`config.mk`:
```
export PLATFORM = ihp-sg13g2
export DESIGN_NAME = sr_shift_sched
export DESIGN_NICKNAME = d
export VERILOG_FILES = /design/src/rtl/sr_shift_sched_pkg.sv /design/src/rtl/sr_tag_delay.sv /design/src/rtl/sr_shift_sched.sv
export SDC_FILE = /design/constraint.sdc
export NUM_CORES = 1
export LEC_CHECK = 0
export BUFFER_PORTS_ARGS = -buffer_cell sg13g2_buf_1
export CAP_MARGIN = 20
export CORE_UTILIZATION = 41
export CTS_CLUSTER_DIAMETER = 40
export DETAILED_ROUTE_END_ITERATION = 6
export GPL_TIMING_DRIVEN = 0
export PLACE_DENSITY = 0.74
export SKIP_LAST_GASP = 1
export SLEW_MARGIN = 10
export SYNTH_ARGS = -nofsm -noshare
export SYNTH_HDL_FRONTEND = slang
export SYNTH_SLANG_ARGS = --single-unit
```
`constraint.sdc`:
```
create_clock -name clk -period 1.1 [get_ports clk]
set_clock_uncertainty 0.05 [all_clocks]
set_input_delay 0.11 -clock clk [delete_from_list [all_inputs] [get_ports clk]]
set_output_delay 0.11 -clock clk [all_outputs]
set_load 0.1 [all_outputs]
```
`src/rtl/sr_shift_sched_pkg.sv`:
```
// Shared types for the shift-chain scheduler: transmit FSM states, frame tag, width helper.
package sr_shift_sched_pkg;

    typedef enum logic {
        TX_IDLE  = 1'b0,
        TX_SHIFT = 1'b1
    } tx_state_e;

    // Tag source field is sized for up to 256 requesters; users take the low bits.
    localparam int TAG_SRC_W = 8;

    typedef struct packed {
        logic                 start;
        logic [TAG_SRC_W-1:0] src;
    } tag_t;

    function automatic int src_w(input int n);
        return (n > 1) ? $clog2(n) : 1;
    endfunction

endpackage

```
`src/rtl/sr_tag_delay.sv`:
```
// DEPTH-stage falling-edge delay line for frame tags, cleared asynchronously.
module sr_tag_delay
    import sr_shift_sched_pkg::*;
#(
    parameter int DEPTH = 8
) (
    input  logic clk_i,
    input  logic clr_n_i,
    input  tag_t tag_i,
    output tag_t tag_o
);

    tag_t stage_q [DEPTH];

    always_ff @(negedge clk_i or negedge clr_n_i) begin
        if (!clr_n_i) begin
            for (int k = 0; k < DEPTH; k++) begin
                stage_q[k] <= '0;
            end
        end else begin
            stage_q[0] <= tag_i;
            for (int k = 1; k < DEPTH; k++) begin
                stage_q[k] <= stage_q[k-1];
            end
        end
    end

    assign tag_o = stage_q[DEPTH-1];

endmodule

```
`src/rtl/sr_shift_sched.sv`:
```
// Round-robin scheduler feeding one SISO shift chain and reassembling its output.
//   state    | meaning
//   TX_IDLE  | sd held low, waiting for any request
//   TX_SHIFT | frame bits driven on sd, MSB first; grant re-opens on the last bit
module sr_shift_sched
    import sr_shift_sched_pkg::*;
#(
    parameter int N_REQ = 4,
    parameter int W     = 8,
    parameter int DEPTH = 8
) (
    input  logic                       clk,
    input  logic                       reset_n,
    input  logic [N_REQ-1:0]           req_valid,
    input  logic [N_REQ*W-1:0]         req_data,
    output logic [N_REQ-1:0]           req_ready,
    output logic                       sd,
    output logic                       sr_reset,
    input  logic                       sr_q,
    output logic                       busy,
    output logic [$clog2(N_REQ)-1:0]   tx_src,
    output logic                       rx_valid,
    output logic [W-1:0]               rx_data,
    output logic [$clog2(N_REQ)-1:0]   rx_src
);

    localparam int SRC_W = src_w(N_REQ);
    localparam int CNT_W = src_w(W);
    localparam logic [CNT_W-1:0] LAST = CNT_W'(W - 1);

    tx_state_e        state_q, state_d;
    logic [CNT_W-1:0] cnt_q, cnt_d;
    logic [W-1:0]     tx_sh_q, tx_sh_d;
    logic             sd_q, sd_d;
    logic [SRC_W-1:0] tx_src_q, tx_src_d;
    logic [SRC_W-1:0] ptr_q, ptr_d;
    logic             load_q;

    logic             load;
    logic             win_found;
    logic [SRC_W-1:0] win_src;
    logic [SRC_W-1:0] cand;
    logic [W-1:0]     win_data;
    int               idx;

    always_comb begin
        win_found = 1'b0;
        win_src   = '0;
        cand      = '0;
        idx       = 0;
        for (int k = 0; k < N_REQ; k++) begin
            idx = int'(ptr_q) + k;
            if (idx >= N_REQ) begin
                idx = idx - N_REQ;
            end
            cand = SRC_W'(idx);
            if (!win_found && req_valid[cand]) begin
                win_found = 1'b1;
                win_src   = cand;
            end
        end
    end

    assign win_data  = req_data[win_src*W +: W];
    assign load      = win_found && ((state_q == TX_IDLE) || (cnt_q == LAST));
    assign req_ready = load ? (N_REQ'(1) << win_src) : '0;

    // tx_sh_q holds the bits still to be sent, left-aligned; sd_q is the bit on the wire.
    always_comb begin
        state_d  = state_q;
        cnt_d    = cnt_q;
        tx_sh_d  = tx_sh_q;
        sd_d     = sd_q;
        tx_src_d = tx_src_q;
        ptr_d    = ptr_q;
        if (load) begin
            state_d  = TX_SHIFT;
            cnt_d    = '0;
            sd_d     = win_data[W-1];
            tx_sh_d  = win_data << 1;
            tx_src_d = win_src;
            ptr_d    = (win_src == SRC_W'(N_REQ - 1)) ? '0 : win_src + 1'b1;
        end else begin
            case (state_q)
                TX_IDLE: begin
                    sd_d = 1'b0;
                end
                TX_SHIFT: begin
                    if (cnt_q == LAST) begin
                        state_d = TX_IDLE;
                        cnt_d   = '0;
                        sd_d    = 1'b0;
                    end else begin
                        cnt_d   = cnt_q + 1'b1;
                        sd_d    = tx_sh_q[W-1];
                        tx_sh_d = tx_sh_q << 1;
                    end
                end
                default: state_d = TX_IDLE;
            endcase
        end
    end

    always_ff @(negedge clk or negedge reset_n) begin
        if (!reset_n) begin
            state_q  <= TX_IDLE;
            cnt_q    <= '0;
            tx_sh_q  <= '0;
            sd_q     <= 1'b0;
            tx_src_q <= '0;
            ptr_q    <= '0;
            load_q   <= 1'b0;
        end else begin
            state_q  <= state_d;
            cnt_q    <= cnt_d;
            tx_sh_q  <= tx_sh_d;
            sd_q     <= sd_d;
            tx_src_q <= tx_src_d;
            ptr_q    <= ptr_d;
            load_q   <= load;
        end
    end

    // Tag enters one edge after load, so it exits exactly as the MSB reaches sr_q.
    tag_t tag_in, tag_out;

    always_comb begin
        tag_in       = '0;
        tag_in.start = load_q;
        tag_in.src   = TAG_SRC_W'(tx_src_q);
    end

    sr_tag_delay #(.DEPTH(DEPTH)) u_tag_delay (
        .clk_i   (clk),
        .clr_n_i (reset_n),
        .tag_i   (tag_in),
        .tag_o   (tag_out)
    );

    generate
        if (SRC_W < TAG_SRC_W) begin : g_tag_hi
            logic unused_tag_hi;
            assign unused_tag_hi = ^tag_out.src[TAG_SRC_W-1:SRC_W];
        end
    endgenerate

    logic             rx_active_q, rx_active_d;
    logic [CNT_W-1:0] rx_cnt_q, rx_cnt_d;
    logic [W-1:0]     rx_shift_q, rx_shift_d;
    logic [SRC_W-1:0] rx_cur_src_q, rx_cur_src_d;
    logic             rx_valid_q, rx_valid_d;
    logic [W-1:0]     rx_data_q, rx_data_d;
    logic [SRC_W-1:0] rx_src_q, rx_src_d;

    always_comb begin
        rx_active_d  = rx_active_q;
        rx_cnt_d     = rx_cnt_q;
        rx_shift_d   = rx_shift_q;
        rx_cur_src_d = rx_cur_src_q;
        rx_valid_d   = 1'b0;
        rx_data_d    = rx_data_q;
        rx_src_d     = rx_src_q;
        if (rx_active_q) begin
            rx_shift_d = {rx_shift_q[W-2:0], sr_q};
            if (rx_cnt_q == LAST) begin
                rx_active_d = 1'b0;
                rx_cnt_d    = '0;
                rx_valid_d  = 1'b1;
                rx_data_d   = rx_shift_d;
                rx_src_d    = rx_cur_src_q;
            end else begin
                rx_cnt_d = rx_cnt_q + 1'b1;
            end
        end else if (tag_out.start) begin
            rx_active_d  = 1'b1;
            rx_cnt_d     = CNT_W'(1);
            rx_shift_d   = {rx_shift_q[W-2:0], sr_q};
            rx_cur_src_d = tag_out.src[SRC_W-1:0];
        end
    end

    always_ff @(negedge clk or negedge reset_n) begin
        if (!reset_n) begin
            rx_active_q  <= 1'b0;
            rx_cnt_q     <= '0;
            rx_shift_q   <= '0;
            rx_cur_src_q <= '0;
            rx_valid_q   <= 1'b0;
            rx_data_q    <= '0;
            rx_src_q     <= '0;
        end else begin
            rx_active_q  <= rx_active_d;
            rx_cnt_q     <= rx_cnt_d;
            rx_shift_q   <= rx_shift_d;
            rx_cur_src_q <= rx_cur_src_d;
            rx_valid_q   <= rx_valid_d;
            rx_data_q    <= rx_data_d;
            rx_src_q     <= rx_src_d;
        end
    end

    assign sd       = sd_q;
    assign sr_reset = ~reset_n;
    assign busy     = (state_q == TX_SHIFT);
    assign tx_src   = tx_src_q;
    assign rx_valid = rx_valid_q;
    assign rx_data  = rx_data_q;
    assign rx_src   = rx_src_q;

endmodule

```
==> reports/results.ini, run 1 <==
[worst_setup_path]
worst_ep_arrival_time_ns=2.00
reg2reg_from=ptr_q[0]
crit_slowest_cell=dfrbpq_2
cp_slowest_stage_delay_ns=0.22
crit_start=ptr_q[0]
cp-end-kind=output port
crit_path_frequent_cell=buf_16
required_ns=0.94
crit_path_start_kind=flip-flop
critPathKind=flip-flop to output port
worstPathMaxFanout=5
worstPathCellList=buf_1, nor2b_1, or4_1, and2_2, buf_16, buf_16, nor2_2, and2_2, buf_16

[min_path]
worst_hold_path_type=flip-flop to flip-flop
min_from=u_tag_delay.stage_q[19]

[detailed_routing]
first_iter_violations=165
wl_microns=10800
dr_total_vias=2340
ant_nets=0
dr.pass1.iters=4
viasPerCell=5.26
routedWlPerCell_microns=24.3
drc=0

[clock_tree]
numCtsBuffers=17
cts_tree=built
clk_path_buf_depth=2
cts_sinks=65
clk_pin_slew_ns=0.03
cts_hold_buf=0
ctsRootBufferMaster=buf_4
cts_max_level=4
clk-insertion-delay-late_ns=0.33

[synth]
synth_fp_nets=249
netlist_instances=210
ys_seq_area_frac=0.649
yosys_register_bits=65
ys_types=27
yosysWarnings=1
synthesis.area_sq_um=4910
avgSynthCellArea_sq_um=23.4

[sta]
worst_slack_ns=-1.06
fin_setup_tns_ns=-14.11
setup_viol=35
slew_headroom=0.902
tightestPinTransition_ns=0.245
rsz0062_at_grt=yes
slew_viol_final=0
hold_viol_final=0
drv_fanout=1

[pwr]
switching_power_w=0.00338
clock_power_share=0.201
p_int_w=0.00835
seqPwrFrac=0.434
peakVddDrop_v=0.0130
p_per_area_nw_per_um2=1490
leakagePower_nw=310
p_comb_frac=0.364
p_sw_frac=0.288

[finish]
synthToLayoutAreaGrowth_pct=60.6
final_nets=471
final_area_sq_um=7880
fill_cells=509
final_core_util=0.684
diodes=0
layout-drive-gt1-share=0.243

[global_route]
grt-ovfl-total=0
antenna_found_initial=0
grt_max_degree=17
grt_pass1_wl_microns=17700
grt_usage=0.0763
grt_pass1_vias=2563

[place]
io_buffers=58
post_dp_cell_area_sq_um=5560
gp_routability_congestion=0.599
place_hpwl_microns=6250

[floorplan]
start_util=0.426
core_sq_um=11500
tapcell.inserted=0
die_h_microns=144
ios=59
die_width_microns=144
core.rowCount=28
die_area_sq_um=20900

[flow_run]
cap_violations=0

[outcome]
violations=max-fanout violations, negative setup slack
status=finished with violations

[power groups by stage]
stage / Sequential (W) / Combinational [W] / Clock [W]
final: 0.00509 / 0.00427 / 0.00236
after global placement: 0.00498 / 0.00251 / 0.000256
after global routing: 0.00517 / 0.00450 / 0.00265
after detailed placement: 0.00500 / 0.00263 / 0.000256
after floorplan: 0.00570 / 0.00136 / 0.000256
after CTS: 0.00508 / 0.00427 / 0.00236
[synth_stat cells, drive strengths merged]
cell,instances,area [sq um]
a21o,10,127
a21oi,10,90.7
a221oi,2,29.0
a22oi,1,10.8
and2,7,63.5
and3,2,25.4
buf,8,114
dfrbpq,65,3180
inv,15,83.5
mux2,19,345
mux4,7,267
nand2,18,131
nand2b,2,18.1
nand3,4,36.3
nand3b,1,12.7
nor2,10,76.2
nor2b,7,63.5
nor3,2,18.1
nor4,1,21.8
o21ai,16,145
or4,2,30.8
xor2,1,14.5
[worst paths after layout]
kind	to	slack (ns)	cells after the start
worst max-delay path	req_ready[3]	-1.06	9
worst min-delay path	u_tag_delay.stage_q[10]	0.14	0
worst max register to register	tx_sh_q[1]	-0.72	20
worst min register to register	u_tag_delay.stage_q[10]	0.14	0
max in group asynchronous	u_tag_delay.stage_q[36]	0.06	4
min in group asynchronous	u_tag_delay.stage_q[53]	0.64	2
[cell type report]
type | count | area (sq um) | share of cell area
Buffer | 6 | 116 | 0.0147
Clock buffer | 17 | 392 | 0.0497
Clock inverter | 80 | 435 | 0.0552
Inverter | 14 | 88.9 | 0.0113
Multi-Input combinational cell | 122 | 1590 | 0.201
Sequential cell | 65 | 3220 | 0.408
Timing Repair Buffer | 141 | 2040 | 0.259
[placed cells by master, fill, tap and decap left out, types with 7 or more instances in the layout]
| cell | n |
|---|---|
| a21o_1 | 10 |
| a21oi_1 | 7 |
| buf_1 | 95 |
| buf_16 | 20 |
| buf_2 | 10 |
| buf_8 | 33 |
| dfrbpq_1 | 46 |
| dfrbpq_2 | 19 |
| inv_1 | 93 |
| mux2_1 | 19 |
| mux4_1 | 7 |
| nand2_1 | 16 |
| o21ai_1 | 16 |
[routing by layer]
layer   wire [microns]  GRT usage
Metal2            6220      0.216
Metal3            4160     0.0989
Metal4             436    0.00613
Metal5               0          0
[per-stage QoR]
stage	cells	setup WS [ns]	hold WS, ns	total power [W]
after floorplan	210	-0.823	0.134	0.00732
after global placement	268	-1.38	0.134	0.00775
after detailed placement	287	-1.16	0.134	0.00788
after CTS	456	-1.04	0.140	0.0117
after global routing	445	-1.15	0.137	0.0123
final	445	-1.06	0.138	0.0117
[what timing repair did]
item | CTS | global route
pin swaps | 15 | 17
setup buffers | 75 | 20
hold endpoints to repair | 0 | 0
resized for setup | 143 | 27
setup endpoints to repair | 92 | 46
[critical path, delay by kind of cell, from the launching register on]
kind	cells	cell delay (ns)
flops	1	0.22
buf+inv	4	0.35
simple gates	5	0.57
[cell families (layout without fill, tap and decap cells)]
logic type	after synthesis	after routing	synth area share
AOI/OAI and AO/OA	39	39	0.0821
xor gates and xnor gates	1	1	0.00296
DFF	65	65	0.649
and+or+nand+nor	56	56	0.101
muxes	26	26	0.125
buffers and inverters	23	258	0.0403
[sequential cells by signal, indices dropped and copies added, names as in the netlist]
name and flops:
load_q 1, u_tag_delay.tag_o 3, rx_shift_q 7, u_tag_delay.stage_q 21
tx_src 2, busy 1, cnt_q 3, ptr_q 2
rx_cur_src_q 2, rx_cnt_q 3, rx_data 8, sd 1
rx_src 2, tx_sh_q 7, rx_valid 1, rx_active_q 1
No activity file was read; power rests on OpenSTA's default activity.
==> inputs of run 2 (changes only) <==
ABC_AREA = 1   (was not set)
ABC_CLOCK_PERIOD_IN_PS = 1100   (was not set)
==> reports/results.ini, run 2 <==
[outcome]
status=finished with violations
violations=max-fanout violations, negative setup slack

[detailed_routing]
wl_microns=12700
viasPerCell=5.29
drc=0
first_iter_violations=233
routedWlPerCell_microns=22.3
dr.pass1.iters=4
ant_nets=0
dr_total_vias=3003

[finish]
layout_commonest_cell=buf_1
synthToLayoutAreaGrowth_pct=62.8
registers.top_by_ff_count=u_tag_delay.stage_q
final_nets=594
final_cell_mix=buf_1, inv_1, nand2_1
diodes=0
final_core_util=0.687
largest_register_ffs=21
layout-drive-gt1-share=0.303

[synth]
synth_fp_nets=347
synth.top_cell.area_share=0.616
yosysTopAreaCell=dfrbpq_1
yosysWarnings=1
netlist_instances=308
yosys_register_bits=65
synth_comb_area_leader=simple AND/OR/NAND/NOR gates
synth_ff_type=dfrbpq_1
ys_types=24
synth-simple-area-share=0.234
synthTopCellsByCount=nand2_1, dfrbpq_1, inv_1
yosysMostFrequentCell=nand2_1
yosys-top-cells-area=dfrbpq_1, nand2_1, a21oi_1
ys_seq_area_frac=0.616
synth_compound_area_frac=0.0895
avgSynthCellArea_sq_um=16.8
yosys.area_share.xor_xnor=0.00562
synthesis.area_sq_um=5170
muxShareOfSynthArea=0.0105

[floorplan]
die_width_microns=147
die_area_sq_um=21700
start_util=0.422
core_sq_um=12300
core.rowCount=29
tapcell.inserted=0
die_h_microns=147
ios=59

[pwr]
p_per_area_nw_per_um2=1660
peakVddDrop_v=0.0250
leakagePower_nw=323

[min_path]
worst_hold_path_type=flip-flop to flip-flop

[place]
io_buffers=58
place_hpwl_microns=6860
gp_routability_congestion=0.582
dp_slack_ns=-1.37

[flow_run]
cap_violations=0

[global_route]
grt_pass1_wl_microns=20100
grt-ovfl-total=0
grt_usage=0.0834
antenna_found_initial=0
grt_pass1_vias=3056
grt_max_degree=17

[clock_tree]
numCtsBuffers=17
clk-insertion-delay-late_ns=0.34
clk_pin_slew_ns=0.03
ctsRootBufferMaster=buf_4
cts_tree=built
cts_sinks=65
clk_path_buf_depth=2
cts_max_level=4

[worst_setup_path]
required_ns=0.94
worst_ep_arrival_time_ns=2.21
rrSetupSlack_ns=-1.06
critPathKind=flip-flop to output port
worstPathMaxFanout=8
crit_path_start_kind=flip-flop
cp-end-kind=output port

[sta]
slew_viol_final=0
slew_headroom=0.832
drv_fanout=1
rsz0062_at_grt=yes
worst_slack_ns=-1.27
setup_viol=36
hold_viol_final=0
tightestPinTransition_ns=0.422

==> run 2: cell count changes after synthesis, moves of 7 or more <==
cell / change
nand2_1: +74
mux2_1: -16
a21oi_1: +14
inv_1: +14
nor2_1: +14
nor2b_1: +9
a21o_1: -7
and2_1: -7
mux4_1: -7
==> run 2: cells by family (layout without fill, tap and decap cells) <==
family / count (synthesis) / in the layout
AND/OR/NAND/NOR: 154 / 154
flip-flops: 65 / 65
AO/OA/AOI/OAI: 49 / 49
buffers and inverters: 35 / 295
multiplexers: 3 / 3
XOR/XNOR: 2 / 2
==> run 2: report_power, final <==
part,switching [W],internal (W)
registers,0.000395,0.00479
clock network,0.00106,0.00132
logic,0.00349,0.00293
total,0.00494,0.00904
==> run 2: worst paths after layout <==
| check | startpoint | end | cells after the start |
|---|---|---|---|
| setup / recovery | cnt_q[1] | req_ready[2] | 12 |
| max in group asynchronous | reset_n | rx_shift_q[3] | 4 |
| min in group asynchronous | reset_n | u_tag_delay.stage_q[53] | 2 |
| setup reg to reg | cnt_q[1] | tx_src[1] | 23 |
| hold reg to reg | u_tag_delay.stage_q[45] | u_tag_delay.stage_q[36] | 0 |
| hold / removal | u_tag_delay.stage_q[45] | u_tag_delay.stage_q[36] | 0 |
==> run 2: routing by layer <==
metal / wire length (microns) / track usage
Metal2: 7390 / 0.235
Metal3: 4760 / 0.110
Metal4: 529 / 0.00447
Metal5: 0 / 0
==> run 2: final cells by class <==
class,count,area [sq um]
fillers,546,3840
clock buffers,17,392
plain buffers,4,63.5
multi-input cells,208,2000
inverters,29,201
repair buffers,165,2110
flip-flops and latches,65,3220
clock inverters,80,435
==> run 2: repair_timing <==
action | CTS | global route
pin swaps | 27 | 33
hold buffers | 0 | 0
setup buffers | 126 | 46
endpoints found under the hold margin | 0 | 0
endpoints found under the setup margin | 77 | 70
gates resized for setup | 134 | 54
==> run 2: critical path, cell delays in order, from the launching register on <==
cell and delay (ns):
dfrbpq_2 0.19, nand2_2 0.06, o21ai_1 0.15, buf_1 0.12, inv_1 0.05, buf_2 0.13
nor2_2 0.10, buf_8 0.10, buf_8 0.08, nand2_2 0.09, nor2_2 0.09, buf_2 0.10
buf_8 0.10
==> run 2: metrics by stage <==
| stage | cell area (sq um) | hold slack (ns) | cells | total power [W] | TNS (ns) |
|---|---|---|---|---|---|
| 6_report | 8420 | 0.133 | 568 | 0.0140 | -17.20 |
| 5_1_grt | 8420 | 0.138 | 568 | 0.0148 | -19.75 |
| 4_1_cts | 8110 | 0.132 | 578 | 0.0130 | -21.48 |
| 3_5_place_dp | 5860 | 0.134 | 387 | 0.00916 | -42.87 |
| 3_3_place_gp | 5710 | 0.134 | 366 | 0.00896 | -106.58 |
| 2_1_floorplan | 5290 | 0.134 | 308 | 0.00830 | -10.87 |
==> inputs of run 3 (changes only) <==
ABC_CLOCK_PERIOD_IN_PS = 2220   (was 1100)
PLACE_DENSITY = 0.71   (was 0.74)
clock period = 2.22 ns   (was 1.1 ns; I/O delays follow)
==> reports/results.ini, run 3 (synthesis results as in run 2) <==
[outcome]
status=finished with violations
violations=max-fanout violations, negative setup slack

[pwr]
p_per_area_nw_per_um2=830
leakagePower_nw=355
totalPowerFinal_w=0.00616
peakVddDrop_v=0.00775

[detailed_routing]
viasPerCell=5.20
wl_metal2_microns=5880
dr.pass1.iters=4
dr_total_vias=2779
drc=0
metal3_length_microns=4450
wl_microns=10800
wl_metal4_microns=490
ant_nets=0
routedWlPerCell_microns=20.3
first_iter_violations=206

[worst_setup_path]
required_ns=1.95
r2r_end=ptr_q[1]
reg2reg_depth=26
crit_path_start_kind=flip-flop
reg2reg_from=ptr_q[0]
worst_ep_arrival_time_ns=2.76
cp-end-kind=output port
critPathKind=flip-flop to output port
worstPathMaxFanout=8
rrSetupSlack_ns=-0.15

[floorplan]
tapcell.inserted=0
ios=59
die_h_microns=147
core_sq_um=12300
die_width_microns=147
die_area_sq_um=21700
core.rowCount=29
start_util=0.422

[place]
gp_routability_congestion=0.569
place_hpwl_microns=6740
io_buffers=58
post_dp_cell_area_sq_um=5800
dp_slack_ns=-0.900
dp_cells=386

[clock_tree]
clk_path_buf_depth=2
cts_tree=built
clk_pin_slew_ns=0.03
cts_hold_buf=0
numCtsBuffers=17
clk-insertion-delay-late_ns=0.32
cts_max_level=4
cts_sinks=65
ctsRootBufferMaster=buf_4

[finish]
largest_register_ffs=21
diodes=0
final_core_util=0.606
registers.top_by_ff_count=u_tag_delay.stage_q
final_cell_mix=inv_1, buf_1, nand2_1
layout_commonest_cell=inv_1
final_nets=560
layout-drive-gt1-share=0.243
synthToLayoutAreaGrowth_pct=43.7
finalNonFillerCells=534
final_area_sq_um=7430

[sta]
worst_slack_ns=-0.817
drv_fanout=1
rsz0062_at_grt=yes
slew_viol_final=0
tightestPinTransition_ns=0.423
setup_viol=13
slew_headroom=0.831
hold_viol_final=0

[global_route]
grt_max_degree=17
grt_usage=0.0707
antenna_found_initial=0
grt_pass1_vias=2780
grt-ovfl-total=0
grt_pass1_wl_microns=17400

[min_path]
min_path_cells=0
worst_hold_path_type=flip-flop to flip-flop
min_from=u_tag_delay.stage_q[62]
holdPathEnd=u_tag_delay.stage_q[53]

[flow_run]
cap_violations=0

-- run 3: cell count changes in the layout (fill, tap and decap cells not counted), moves of 4 or more --
cell	before	now
buf_1	115	93
buf_16	13	3
buf_2	12	30
buf_4	6	2
buf_8	40	24
dfrbpq_1	45	62
dfrbpq_2	20	3
inv_4	4	0
nor2_1	5	10
nor2_2	22	17
-- run 3: where the power goes --
part	internal (W)	total [W]	switching (W)
Combinational	0.000938	0.00252	0.00158
Sequential	0.00234	0.00249	0.000144
Clock	0.000654	0.00115	0.000497
-- run 3: layout make-up --
class / instances / area [sq um]
Fill cell: 640 / 4830
Inverter: 29 / 172
Clock buffer: 17 / 392
Multi-Input combinational cell: 208 / 1950
Timing Repair Buffer: 131 / 1240
Sequential cell: 65 / 3190
Buffer: 4 / 47.2
Clock inverter: 80 / 435
-- run 3: worst max path at each step --
stage | to | from | slack [ns] | cells after the start
2_1_floorplan | req_ready[0] | ptr_q[0] | -0.37 | 9
3_3_place_gp | u_tag_delay.stage_q[64] | reset_n | -0.92 | 1
3_5_place_dp | req_ready[0] | ptr_q[0] | -0.90 | 13
4_1_cts | req_ready[2] | ptr_q[0] | -0.71 | 12
5_1_grt | req_ready[1] | ptr_q[0] | -0.92 | 13
6_report | req_ready[3] | ptr_q[0] | -0.82 | 12
-- run 3: what timing repair did --
action	4_1_cts	5_1_grt
resized for setup	82	21
setup buffers	61	18
hold endpoints to repair	0	0
endpoints found under the setup margin	26	16
pin swaps	30	24
-- run 3: worst max-delay path, cell delays in order (launching register included) --
cell and delay [ns]:
dfrbpq_2 0.19, buf_8 0.08, buf_16 0.07, xnor2_1 0.13, buf_2 0.12, nor2_2 0.04, nor2_2 0.09, nand3_1 0.12
nand3_1 0.11, nand2_2 0.09, buf_1 0.09, nor2_2 0.07, buf_8 0.12
-- run 3: routing by layer --
layer | GRT usage | share of wire | vias to the layer above
Metal5 | 0 | 0.00092 | -
Metal4 | 0.00170 | 0.045 | 2
Metal3 | 0.101 | 0.41 | 85
Metal2 | 0.192 | 0.54 | 1219
Metal1 | - | - | 1473
-- run 3: per-stage QoR --
stage                     hold slack, ns  setup TNS, ns
after floorplan                    0.134          -2.62
after global placement             0.134         -64.57
after detailed placement           0.134         -10.78
after CTS                          0.140          -4.36
after global routing               0.142          -6.22
final                              0.141          -5.25
